==> src/rtl/uart_rx_fifo.sv <==
// uart_rx_fifo: oversampled async serial receiver feeding a show-ahead receive FIFO with sticky error flags
module uart_rx_fifo #(
   parameter int DATA_BITS  = 8,
   parameter int OVERSAMPLE = 16,
   parameter int PARITY     = 0,
   parameter int STOP_BITS  = 1,
   parameter int FIFO_AW    = 4
) (
   input  logic             rxclk,
   input  logic             reset,
   input  logic             rx_enable,
   input  logic             rx_in,
   input  logic             rd_en,
   output logic [7:0]       rx_data,
   output logic             rx_empty,
   output logic             rx_full,
   output logic [FIFO_AW:0] rx_count,
   output logic             frame_err,
   output logic             parity_err,
   output logic             over_run,
   input  logic             err_clr
);
   localparam int TW = $clog2(OVERSAMPLE);
   localparam logic [TW-1:0] T_MID = TW'(OVERSAMPLE / 2 - 1);
   localparam logic [TW-1:0] T_END = TW'(OVERSAMPLE - 1);
   localparam logic [2:0] B_LAST = 3'(DATA_BITS - 1);
   localparam logic S_LAST = 1'(STOP_BITS - 1);
   localparam logic [FIFO_AW:0] DEPTH = (FIFO_AW + 1)'(2 ** FIFO_AW);
   typedef enum logic [2:0] {IDLE, START, DATA, PAR, STOP} state_t;
   state_t state;
   logic s1, s2, par_bad, stop_bad, stop_idx;
   logic [TW-1:0] tick;
   logic [2:0] bit_idx;
   logic [7:0] shreg;
   logic [7:0] mem [2**FIFO_AW];
   logic [FIFO_AW:0] wr_ptr, rd_ptr;
   logic mid, last_stop, frame_bad, push, pop, wr, exp_par;
   assign mid       = tick == T_END;
   assign last_stop = rx_enable && state == STOP && mid && stop_idx == S_LAST;
   assign frame_bad = stop_bad | ~s2;
   assign push      = last_stop & ~frame_bad;
   assign pop       = rd_en & ~rx_empty;
   // full is judged after a same-cycle pop, so push+pop on a full FIFO is legal
   assign wr        = push & (~rx_full | pop);
   assign exp_par   = (PARITY == 2) ? ^shreg : ~^shreg;
   assign rx_count  = wr_ptr - rd_ptr;
   assign rx_empty  = wr_ptr == rd_ptr;
   assign rx_full   = rx_count == DEPTH;
   assign rx_data   = rx_empty ? 8'h00 : mem[rd_ptr[FIFO_AW-1:0]];
   always_ff @(posedge rxclk or posedge reset)
      if (reset) begin
         s1       <= 1'b1;
         s2       <= 1'b1;
         state    <= IDLE;
         tick     <= '0;
         bit_idx  <= '0;
         stop_idx <= 1'b0;
         shreg    <= '0;
         par_bad  <= 1'b0;
         stop_bad <= 1'b0;
      end else begin
         s1   <= rx_in;
         s2   <= s1;
         tick <= (state == IDLE || (state == START && tick == T_MID) || mid) ? '0 : tick + 1'b1;
         if (!rx_enable) state <= IDLE;
         else case (state)
            IDLE: if (!s2) begin
               state    <= START;
               shreg    <= '0;
               bit_idx  <= '0;
               stop_idx <= 1'b0;
               par_bad  <= 1'b0;
               stop_bad <= 1'b0;
            end
            START: if (tick == T_MID) state <= s2 ? IDLE : DATA;
            DATA: if (mid) begin
               shreg[bit_idx] <= s2;
               bit_idx        <= bit_idx + 1'b1;
               if (bit_idx == B_LAST) state <= (PARITY != 0) ? PAR : STOP;
            end
            PAR: if (mid) begin
               par_bad <= s2 != exp_par;
               state   <= STOP;
            end
            STOP: if (mid) begin
               stop_bad <= frame_bad;
               stop_idx <= stop_idx + 1'b1;
               if (stop_idx == S_LAST) state <= IDLE;
            end
            default: state <= IDLE;
         endcase
      end
   always_ff @(posedge rxclk or posedge reset)
      if (reset) begin
         wr_ptr     <= '0;
         rd_ptr     <= '0;
         frame_err  <= 1'b0;
         parity_err <= 1'b0;
         over_run   <= 1'b0;
      end else begin
         wr_ptr     <= wr_ptr + (FIFO_AW + 1)'(wr);
         rd_ptr     <= rd_ptr + (FIFO_AW + 1)'(pop);
         frame_err  <= (last_stop & frame_bad) | (frame_err & ~err_clr);
         parity_err <= (push & par_bad) | (parity_err & ~err_clr);
         over_run   <= (push & ~wr) | (over_run & ~err_clr);
      end
   always_ff @(posedge rxclk)
      if (wr) mem[wr_ptr[FIFO_AW-1:0]] <= shreg;
endmodule
==> config.mk <==
export PLATFORM = ihp-sg13g2
export DESIGN_NAME = uart_rx_fifo
export DESIGN_NICKNAME = d
export VERILOG_FILES = /design/src/rtl/uart_rx_fifo.sv
export SDC_FILE = /design/constraint.sdc
export NUM_CORES = 1
export LEC_CHECK = 0
export BUFFER_PORTS_ARGS = -buffer_cell sg13g2_buf_2
export CAP_MARGIN = 30
export CORE_MARGIN = 17
export CORE_UTILIZATION = 25
export DETAILED_ROUTE_END_ITERATION = 8
export PLACE_DENSITY = 0.46
export SYNTH_ARGS = -nofsm -noshare
export SYNTH_HDL_FRONTEND = slang
export SYNTH_SLANG_ARGS = --single-unit
==> constraint.sdc <==
create_clock -name rxclk -period 2.29 [get_ports rxclk]
set_input_delay 0.1145 -clock rxclk [delete_from_list [all_inputs] [get_ports rxclk]]
set_output_delay 0.1145 -clock rxclk [all_outputs]
set_load 0.005 [all_outputs]
==> impl_metrics.py, run 1 <==
metrics = {
    "place": {
        "port-buffer-count": 23,
        "postPlaceCellArea_um2": 15700,
        "routabilityCongestion": 0.4429,
        "post-dp-hpwl_um": 18670,
        "dp.cells": 776,
    },
    "power": {
        "vdd_drop_max_v": 0.005768,
        "seqPwrFrac_pct": 47.4,
        "internal_power_mw": 6.924,
        "p_total_mw": 8.451,
        "p_switching_mw": 1.525,
        "pwr-share-clk_pct": 35.9,
        "comb_power_share_pct": 16.7,
        "switching_share_pct": 18.04,
        "leakagePower_nw": 2630,
        "power.density_nw_per_um2": 488.2,
    },
    "synthesis": {
        "syn_inst": 627,
        "synth-seq-cells": 164,
        "yosys-top-cells-area": "dfrbpq_1 (54%), mux2_1 (16%), mux4_1 (10%)",
        "synth_top_area_share_pct": 54.17,
        "ys_seq_area_share_pct": 54.17,
        "ys_warn_count": 1,
        "post_synth.cell_area_avg_um2": 23.65,
        "synth.cell_area_um2": 14830,
        "yosysUniqueCellTypes": 34,
        "netlist.top_cell.by_area": "dfrbpq_1",
    },
    "timing": {
        "period_minus_slack_ps": 2113,
        "hold_violations": 0,
        "relSlewSlack_pct": 81.83,
        "maxSlewViolCount": 0,
        "drv_fanout": 1,
        "setup_viol": 0,
        "fin_crit_sh_pct": 92.28,
        "fin_skew_ps": 4.819,
        "setup_tns_ps": 0,
        "tightest_slew_ps": 455.7,
        "whs_ps": 63.94,
        "grt_setup_unrepaired": "no",
        "max_freq_ghz": 0.4732,
    },
    "cts": {
        "clkTransAtPathRegs_ps": 30,
        "clk_path_buf_depth": 3,
        "cts-root-buf": "buf_8",
        "cts_num_sinks": 164,
        "h-tree-depth": 5,
        "clk_latency_ps": 370,
        "cts_inserted_buffers": 49,
        "cts_tree": "built",
    },
    "global_route": {
        "metal2_usage_pct": 10.49,
        "grt_busiest_layer": "Metal2",
        "grt.overflow.total": 0,
        "grt_first_pass_wirelength_um": 39840,
        "grt_use_total_pct": 4.578,
        "antenna_found_initial": 0,
        "grt_max_degree": 17,
        "grt_pass1_vias": 5605,
        "metal3_usage_pct": 8.034,
        "grtUsagemetal4_pct": 0,
    },
    "hold_path": {
        "hold_class": "input port to asynchronous set/reset pin",
    },
    "critical_path": {
        "crit_type": "register to output pin",
        "cp_cell_sequence": "buf_2 -> buf_1 -> mux4_1 -> mux4_1 -> nor2b_1 -> buf_2",
        "critPathCaptureType": "output pin",
        "worstPathArrival_ps": 2000,
        "cp.required_ps": 2180,
        "regToRegSetupSlack_ps": 400,
        "start_kind": "register",
        "max_stage_delay_ps": 410,
        "crit_fanout": 8,
        "cp_slowest_cell": "buf_1",
    },
    "flow_run": {
        "cap_viol_max_count": 0,
    },
    "floorplan": {
        "core_region_area_um2": 57840,
        "io_pins": 24,
        "initial_core_util_pct": 25.64,
        "die_area_um2": 77040,
        "die_w_um": 277.6,
        "tap-cell-count": 0,
        "rows": 63,
        "die_h_um": 277.6,
    },
    "status": {
        "outcome": "finished with violations",
        "violations": "max-fanout violations",
    },
    "drt": {
        "routed_wl_um": 25890,
        "num_vias": 4954,
        "drc_errors": 0,
        "wl_per_cell_um": 31.05,
        "via_per_inst": 5.940,
        "drt-initial-drc-count": 184,
        "drtAntennaViolNets": 0,
        "drtPass1Iterations": 4,
    },
    "final_layout": {
        "area_growth_syn_to_layout_pct": 16.71,
        "final_cell_mix": "dfrbpq_1 (164), mux2_1 (130), tiehi (128)",
        "nNetsFinal": 838,
        "final_common_cell": "dfrbpq_1",
        "drive_gt1_share_pct": 10.79,
        "fin_cells": 834,
        "n_antenna_cell": 0,
        "fin_area_um2": 17310,
    },
}
==> what timing repair did <==
item	4_1_cts	5_1_grt
hold endpoints to repair	10	0
setup buffers	0	1
gates resized for setup	2	2
pin swaps	0	1
hold buffers	4	0
setup endpoints to repair	6	7
==> critical path: cells and delay by family, from the launching register on <==
| kind | cells | cell delay, ps |
|---|---|---|
| buffers and inverters | 3 | 700 |
| DFF | 1 | 250 |
| and+or+nand+nor | 1 | 90 |
| muxes | 2 | 590 |
==> cell families after synthesis <==
kind of cell,count (synthesis),synth area share (%)
other,1,0.04894
AO/OA/AOI/OAI,53,3.413
flip-flops,164,54.17
buffers and inverters,84,5.664
XOR/XNOR,29,2.838
multiplexers,170,26.18
AND/OR/NAND/NOR,126,7.683
==> cells in the mapped netlist, drive strengths merged <==
library cell,n
and3,3
nor4,7
nand3b,1
nand3,12
a221oi,2
and2,6
nor2b,18
a21oi,14
xnor2,19
buf,63
a21o,1
nand4,8
a22oi,3
dfrbpq,164
nor3,10
tiehi,1
nand2b,10
mux4,40
nor2,23
or2,4
o21ai,33
and4,3
mux2,130
nand2,21
xor2,10
inv,21
==> flip-flops by register name, indices dropped and copies added (netlist names) <==
signal	count
stop_bad	1
tick	4
wr_ptr	5
over_run	1
par_bad	1
mem	128
bit_idx	3
s1	1
parity_err	1
shreg	8
state	3
stop_idx	1
frame_err	1
rd_ptr	5
s2	1
==> power groups by stage <==
stage               registers [mW]  clock network [mW]  logic (mW)
floorplan                     4.00                   0        1.20
detailed placement            4.04                   0        1.42
finish                        4.00                3.04        1.41
global route                  4.01                3.22        1.50
CTS                           4.00                3.08        1.43
global placement              4.04                   0        1.43
==> path summary, 6_finish.rpt <==
| path | startpoint | end | depth (start not counted) |
|---|---|---|---|
| hold / removal | reset | tick[2] | 2 |
| max in group asynchronous | reset | shreg[6] | 4 |
| hold reg to reg | s1 | s2 | 0 |
| setup reg to reg | state[0] | mem[13][1] | 7 |
| min in group rxclk | s1 | s2 | 0 |
| setup / recovery | rd_ptr[2] | rx_data[3] | 6 |
==> layout make-up <==
| type | count | area [um^2] |
|---|---|---|
| Fill cell | 3759 | 40530 |
| Sequential cell | 164 | 8034 |
| Clock buffer | 49 | 1504 |
| Tie cell | 128 | 929.0 |
| Timing Repair Buffer | 90 | 754.8 |
| Inverter | 21 | 116.1 |
| Multi-Input combinational cell | 378 | 5949 |
| Clock inverter | 4 | 21.77 |
==> metrics by stage <==
step                utilization [%]  worst slack, ps
floorplan                         -            847.4
global placement              27.15            341.2
detailed placement            27.15            349.3
CTS                           29.91            25.42
global route                  29.93            14.83
finish                        29.93            176.8
==> layer usage <==
layer	part of all wire (%)	wire, um
Metal5	0	0
Metal4	0.74	192
Metal3	48	12330
Metal2	52	13370
Power figures use the tool's default switching activity.
==> run 2, diff against run 1 <==
--- a/config.mk
+++ b/config.mk
@@ -5,12 +5,14 @@
 export SDC_FILE = /design/constraint.sdc
 export NUM_CORES = 1
 export LEC_CHECK = 0
+export ABC_CLOCK_PERIOD_IN_PS = 2290
 export BUFFER_PORTS_ARGS = -buffer_cell sg13g2_buf_2
 export CAP_MARGIN = 30
 export CORE_MARGIN = 17
 export CORE_UTILIZATION = 25
 export DETAILED_ROUTE_END_ITERATION = 8
 export PLACE_DENSITY = 0.46
+export REMOVE_ABC_BUFFERS = 1
 export SYNTH_ARGS = -nofsm -noshare
 export SYNTH_HDL_FRONTEND = slang
 export SYNTH_SLANG_ARGS = --single-unit
==> impl_metrics.py, run 2 (synthesis results as in run 1) <==
metrics = {
    "place": {
        "routabilityCongestion": 0.4400,
        "postPlaceCellArea_um2": 15740,
        "port-buffer-count": 23,
        "post-dp-hpwl_um": 19030,
        "dp.cells": 781,
        "pre_cts_ws_ps": 261.7,
    },
    "timing": {
        "hold_violations": 0,
        "tightest_slew_ps": 777.8,
        "fin_skew_ps": 6.630,
        "setup_viol": 0,
        "maxSlewViolCount": 0,
        "layout_setup_ws_ps": 184.2,
        "setup_tns_ps": 0,
        "period_minus_slack_ps": 2106,
        "whs_ps": 85.66,
        "drv_fanout": 1,
        "relSlewSlack_pct": 68.98,
        "max_freq_ghz": 0.4749,
        "fin_crit_sh_pct": 91.95,
        "grt_setup_unrepaired": "no",
    },
    "global_route": {
        "antenna_found_initial": 0,
        "grt_first_pass_wirelength_um": 40180,
        "grt.overflow.total": 0,
        "grt_pass1_vias": 5442,
        "grt_max_degree": 17,
        "grt_use_total_pct": 4.682,
    },
    "drt": {
        "dr_wl_metal4_um": 118,
        "wl_per_cell_um": 31.53,
        "routed_wl_um": 26420,
        "drtPass1Iterations": 4,
        "drt-initial-drc-count": 204,
        "via_per_inst": 5.857,
        "wl_metal2_um": 14390,
        "num_vias": 4908,
        "drtAntennaViolNets": 0,
        "drc_errors": 0,
        "routed-wl-metal3_um": 11910,
    },
    "floorplan": {
        "rows": 63,
        "tap-cell-count": 0,
        "die_h_um": 277.6,
        "die_w_um": 277.6,
        "io_pins": 24,
        "initial_core_util_pct": 25.64,
        "core_region_area_um2": 57840,
        "die_area_um2": 77040,
    },
    "power": {
        "power.density_nw_per_um2": 486.5,
        "leakagePower_nw": 2628,
        "vdd_drop_max_v": 0.004426,
        "p_total_mw": 8.435,
    },
    "cts": {
        "clk_path_buf_depth": 3,
        "cts_inserted_buffers": 49,
        "cts_num_sinks": 164,
        "cts_tree": "built",
        "h-tree-depth": 5,
        "cts-root-buf": "buf_8",
        "clkTransAtPathRegs_ps": 30,
        "post-cts-setup-buffers": 0,
        "clk_latency_ps": 370,
    },
    "critical_path": {
        "critPathCaptureType": "output pin",
        "start_kind": "register",
        "worstPathArrival_ps": 1990,
        "cp.required_ps": 2180,
        "crit_fanout": 8,
        "crit_type": "register to output pin",
    },
    "status": {
        "outcome": "finished with violations",
        "violations": "max-fanout violations",
    },
    "final_layout": {
        "final_common_cell": "dfrbpq_1",
        "area_growth_syn_to_layout_pct": 16.92,
        "final_util_pct": 29.98,
        "nNetsFinal": 842,
        "n_antenna_cell": 0,
        "final_cell_mix": "dfrbpq_1 (164), mux2_1 (130), tiehi (128)",
        "fin_cells": 838,
        "fin_area_um2": 17340,
        "drive_gt1_share_pct": 10.86,
        "largest_reg_flops": 128,
    },
    "flow_run": {
        "cap_viol_max_count": 0,
    },
    "hold_path": {
        "hold_class": "input port to asynchronous set/reset pin",
    },
}
-- run 2: cell count changes in the layout (fill, tap and decap cells not counted), sizes merged --
cell | previous run | this run
buf | 135 | 139
-- run 2: power by group --
group	internal [mW]	switching, mW
registers	3.95	0.0539
clock network	2.08	0.963
logic	0.904	0.489
-- run 2: per-layer routing --
metal	track usage, %	part of all wire (%)
Metal2	11.41	54
Metal3	7.681	45
Metal4	0	0.45
Metal5	0	0
-- run 2: repair_timing --
action                                  in CTS  in global routing
endpoints found under the setup margin       6                  8
resized for setup                            2                  4
hold endpoints to repair                     9                  0
hold buffers                                 4                  0
-- run 2: cell type report --
type,instances,area [um^2]
fillers,3741,40500
repair buffers,94,783.8
clock buffers,49,1504
inverters,21,116.1
multi-input cells,378,5951
tie cells,128,929.0
flip-flops and latches,164,8034
clock inverters,4,21.77
-- run 2: path summary, 6_finish.rpt --
check	cells after the start	slack, ps	to	start
setup / recovery	7	180	rx_data[4]	rd_ptr[2]
hold / removal	2	90	stop_bad	reset
setup reg to reg	8	320	mem[5][1]	state[2]
hold reg to reg	0	200	s2	s1
max in group asynchronous	4	1690	shreg[5]	reset
min in group rxclk	0	200	s2	s1
-- run 2: critical path: stages, from the launching register on --
cell and delay, ps:
dfrbpq_1 220, buf_2 190, buf_2 230, buf_2 270
mux4_1 300, mux4_1 230, nor2b_1 90, buf_2 80
==> run 3, diff against run 2 <==
--- a/config.mk
+++ b/config.mk
@@ -6,7 +6,7 @@
 export NUM_CORES = 1
 export LEC_CHECK = 0
 export ABC_CLOCK_PERIOD_IN_PS = 2290
-export BUFFER_PORTS_ARGS = -buffer_cell sg13g2_buf_2
+export BUFFER_PORTS_ARGS = -buffer_cell sg13g2_buf_4
 export CAP_MARGIN = 30
 export CORE_MARGIN = 17
 export CORE_UTILIZATION = 25
==> impl_metrics.py, run 3 (synthesis results as in run 1) <==
metrics = {
    "timing": {
        "maxSlewViolCount": 0,
        "fin_skew_ps": 7.811,
        "setup_viol": 0,
        "hold_violations": 0,
        "fin_crit_sh_pct": 91.70,
        "tightest_slew_ps": 781.0,
        "period_minus_slack_ps": 2100,
        "grt_setup_unrepaired": "no",
        "relSlewSlack_pct": 68.85,
        "layout_setup_ws_ps": 190.0,
        "max_freq_ghz": 0.4762,
        "drv_fanout": 1,
    },
    "power": {
        "pwr-share-clk_pct": 36.0,
        "vdd_drop_max_v": 0.003913,
        "comb_power_share_pct": 16.8,
        "seqPwrFrac_pct": 47.2,
        "p_switching_mw": 1.522,
        "leakagePower_nw": 2624,
        "internal_power_mw": 6.952,
        "power.density_nw_per_um2": 485.0,
        "p_total_mw": 8.477,
        "switching_share_pct": 17.95,
    },
    "cts": {
        "cts_tree": "built",
        "h-tree-depth": 5,
        "clk_path_buf_depth": 3,
        "cts-root-buf": "buf_8",
        "cts_num_sinks": 164,
        "cts_inserted_buffers": 49,
        "clk_latency_ps": 370,
        "clkTransAtPathRegs_ps": 30,
    },
    "status": {
        "violations": "max-fanout violations",
        "outcome": "finished with violations",
    },
    "final_layout": {
        "fin_area_um2": 17480,
        "largest_reg_flops": 128,
        "drive_gt1_share_pct": 10.71,
        "final_common_cell": "dfrbpq_1",
        "final_cell_mix": "dfrbpq_1 (164), mux2_1 (130), tiehi (128)",
        "fin_cells": 840,
        "fillers": 3736,
        "ff_latch_area_um2": 8034,
        "area_growth_syn_to_layout_pct": 17.85,
        "nNetsFinal": 844,
        "multiInputGateArea_um2": 5951,
        "n_antenna_cell": 0,
    },
    "global_route": {
        "grt_max_degree": 17,
        "grt.overflow.total": 0,
        "grt_pass1_vias": 5571,
        "antenna_found_initial": 0,
        "grt_first_pass_wirelength_um": 40590,
        "grt_use_total_pct": 4.706,
    },
    "drt": {
        "num_vias": 4979,
        "routed_wl_um": 26520,
        "drc_errors": 0,
        "via_per_inst": 5.927,
        "drt-initial-drc-count": 159,
        "drtAntennaViolNets": 0,
        "drtPass1Iterations": 4,
        "wl_per_cell_um": 31.57,
    },
    "place": {
        "dp.cells": 782,
        "postPlaceCellArea_um2": 15870,
        "post-dp-hpwl_um": 19500,
        "pre_cts_ws_ps": 305.0,
        "port-buffer-count": 23,
        "routabilityCongestion": 0.4401,
    },
    "floorplan": {
        "die_area_um2": 77040,
        "io_pins": 24,
        "die_w_um": 277.6,
        "tap-cell-count": 0,
        "rows": 63,
        "die_h_um": 277.6,
        "core_region_area_um2": 57840,
        "initial_core_util_pct": 25.64,
    },
    "critical_path": {
        "cp_cell_sequence": "buf_1 -> buf_2 -> buf_1 -> mux4_1 -> mux4_1 -> nor2b_1 -> buf_4",
        "critPathCaptureType": "output pin",
        "crit_type": "register to output pin",
        "cp_slowest_cell": "dfrbpq_1",
        "start_kind": "register",
        "cp.required_ps": 2180,
        "max_stage_delay_ps": 270,
        "crit_fanout": 8,
        "worstPathArrival_ps": 1990,
    },
    "flow_run": {
        "cap_viol_max_count": 0,
    },
    "hold_path": {
        "hold_class": "register to register",
    },
}
[run 3: cell count changes in the layout (fill, tap and decap cells not counted), sizes merged]
| cell | change |
|---|---|
| buf | +2 |
[run 3: metrics by stage]
stage / hold WS (ps) / util (%) / TNS, ps
2_1_floorplan: 165.3 / - / -38600
3_3_place_gp: 184.5 / 27.43 / 0
3_5_place_dp: 185.9 / 27.43 / 0
4_1_cts: 193.6 / 30.18 / 0
5_1_grt: 197.5 / 30.22 / 0
6_report: 193.7 / 30.22 / 0
[run 3: power by group through the flow]
| stage | Sequential [mW] | Combinational [mW] | Clock (mW) |
|---|---|---|---|
| 6_report | 4.00 | 1.43 | 3.05 |
| 5_1_grt | 4.01 | 1.51 | 3.22 |
| 4_1_cts | 4.00 | 1.44 | 3.08 |
| 3_5_place_dp | 4.04 | 1.44 | 0 |
| 3_3_place_gp | 4.04 | 1.44 | 0 |
| 2_1_floorplan | 4.18 | 1.07 | 0 |
[run 3: layer usage]
metal   track usage, %  vias up  wire length (um)
Metal4               0        0               182
Metal3           7.893       19             12120
Metal1               -     2702                 -
Metal5               0        -                 0
Metal2           11.24     2258             14220
[run 3: cell type report]
type                       instances  share of cell area [%]
tie                              128                   5.315
sequential                       164                   45.97
clock buffer                      49                   8.606
multi-input combinational        378                   34.05
timing repair buffer              96                   5.274
inverter                          21                  0.6644
clock inverter                     4                  0.1246
[run 3: worst max-delay path: cells and delay by family (launching register included)]
| kind | cells | cell delay (ps) |
|---|---|---|
| AND/OR/NAND/NOR | 1 | 160 |
| multiplexers | 2 | 380 |
| flip-flops | 1 | 270 |
| buffers and inverters | 4 | 800 |
[run 3: timing repair]
action                                 in CTS  in global routing
endpoints found under the hold margin      11                  0
gates resized for setup                     1                  6
setup buffers                               0                  1
hold buffers                                4                  0
setup endpoints to repair                   1                  9
[run 3: worst paths after layout]
| kind | startpoint | to | slack, ps | cells after the start |
|---|---|---|---|---|
| max | rd_ptr[0] | rx_data[3] | 190 | 7 |
| min | s1 | s2 | 190 | 0 |
| max reg2reg | state[2] | mem[3][4] | 340 | 8 |
| min reg2reg | s1 | s2 | 190 | 0 |
| max in group asynchronous | reset | shreg[3] | 1780 | 4 |
| min in group asynchronous | reset | stop_idx | 210 | 3 |
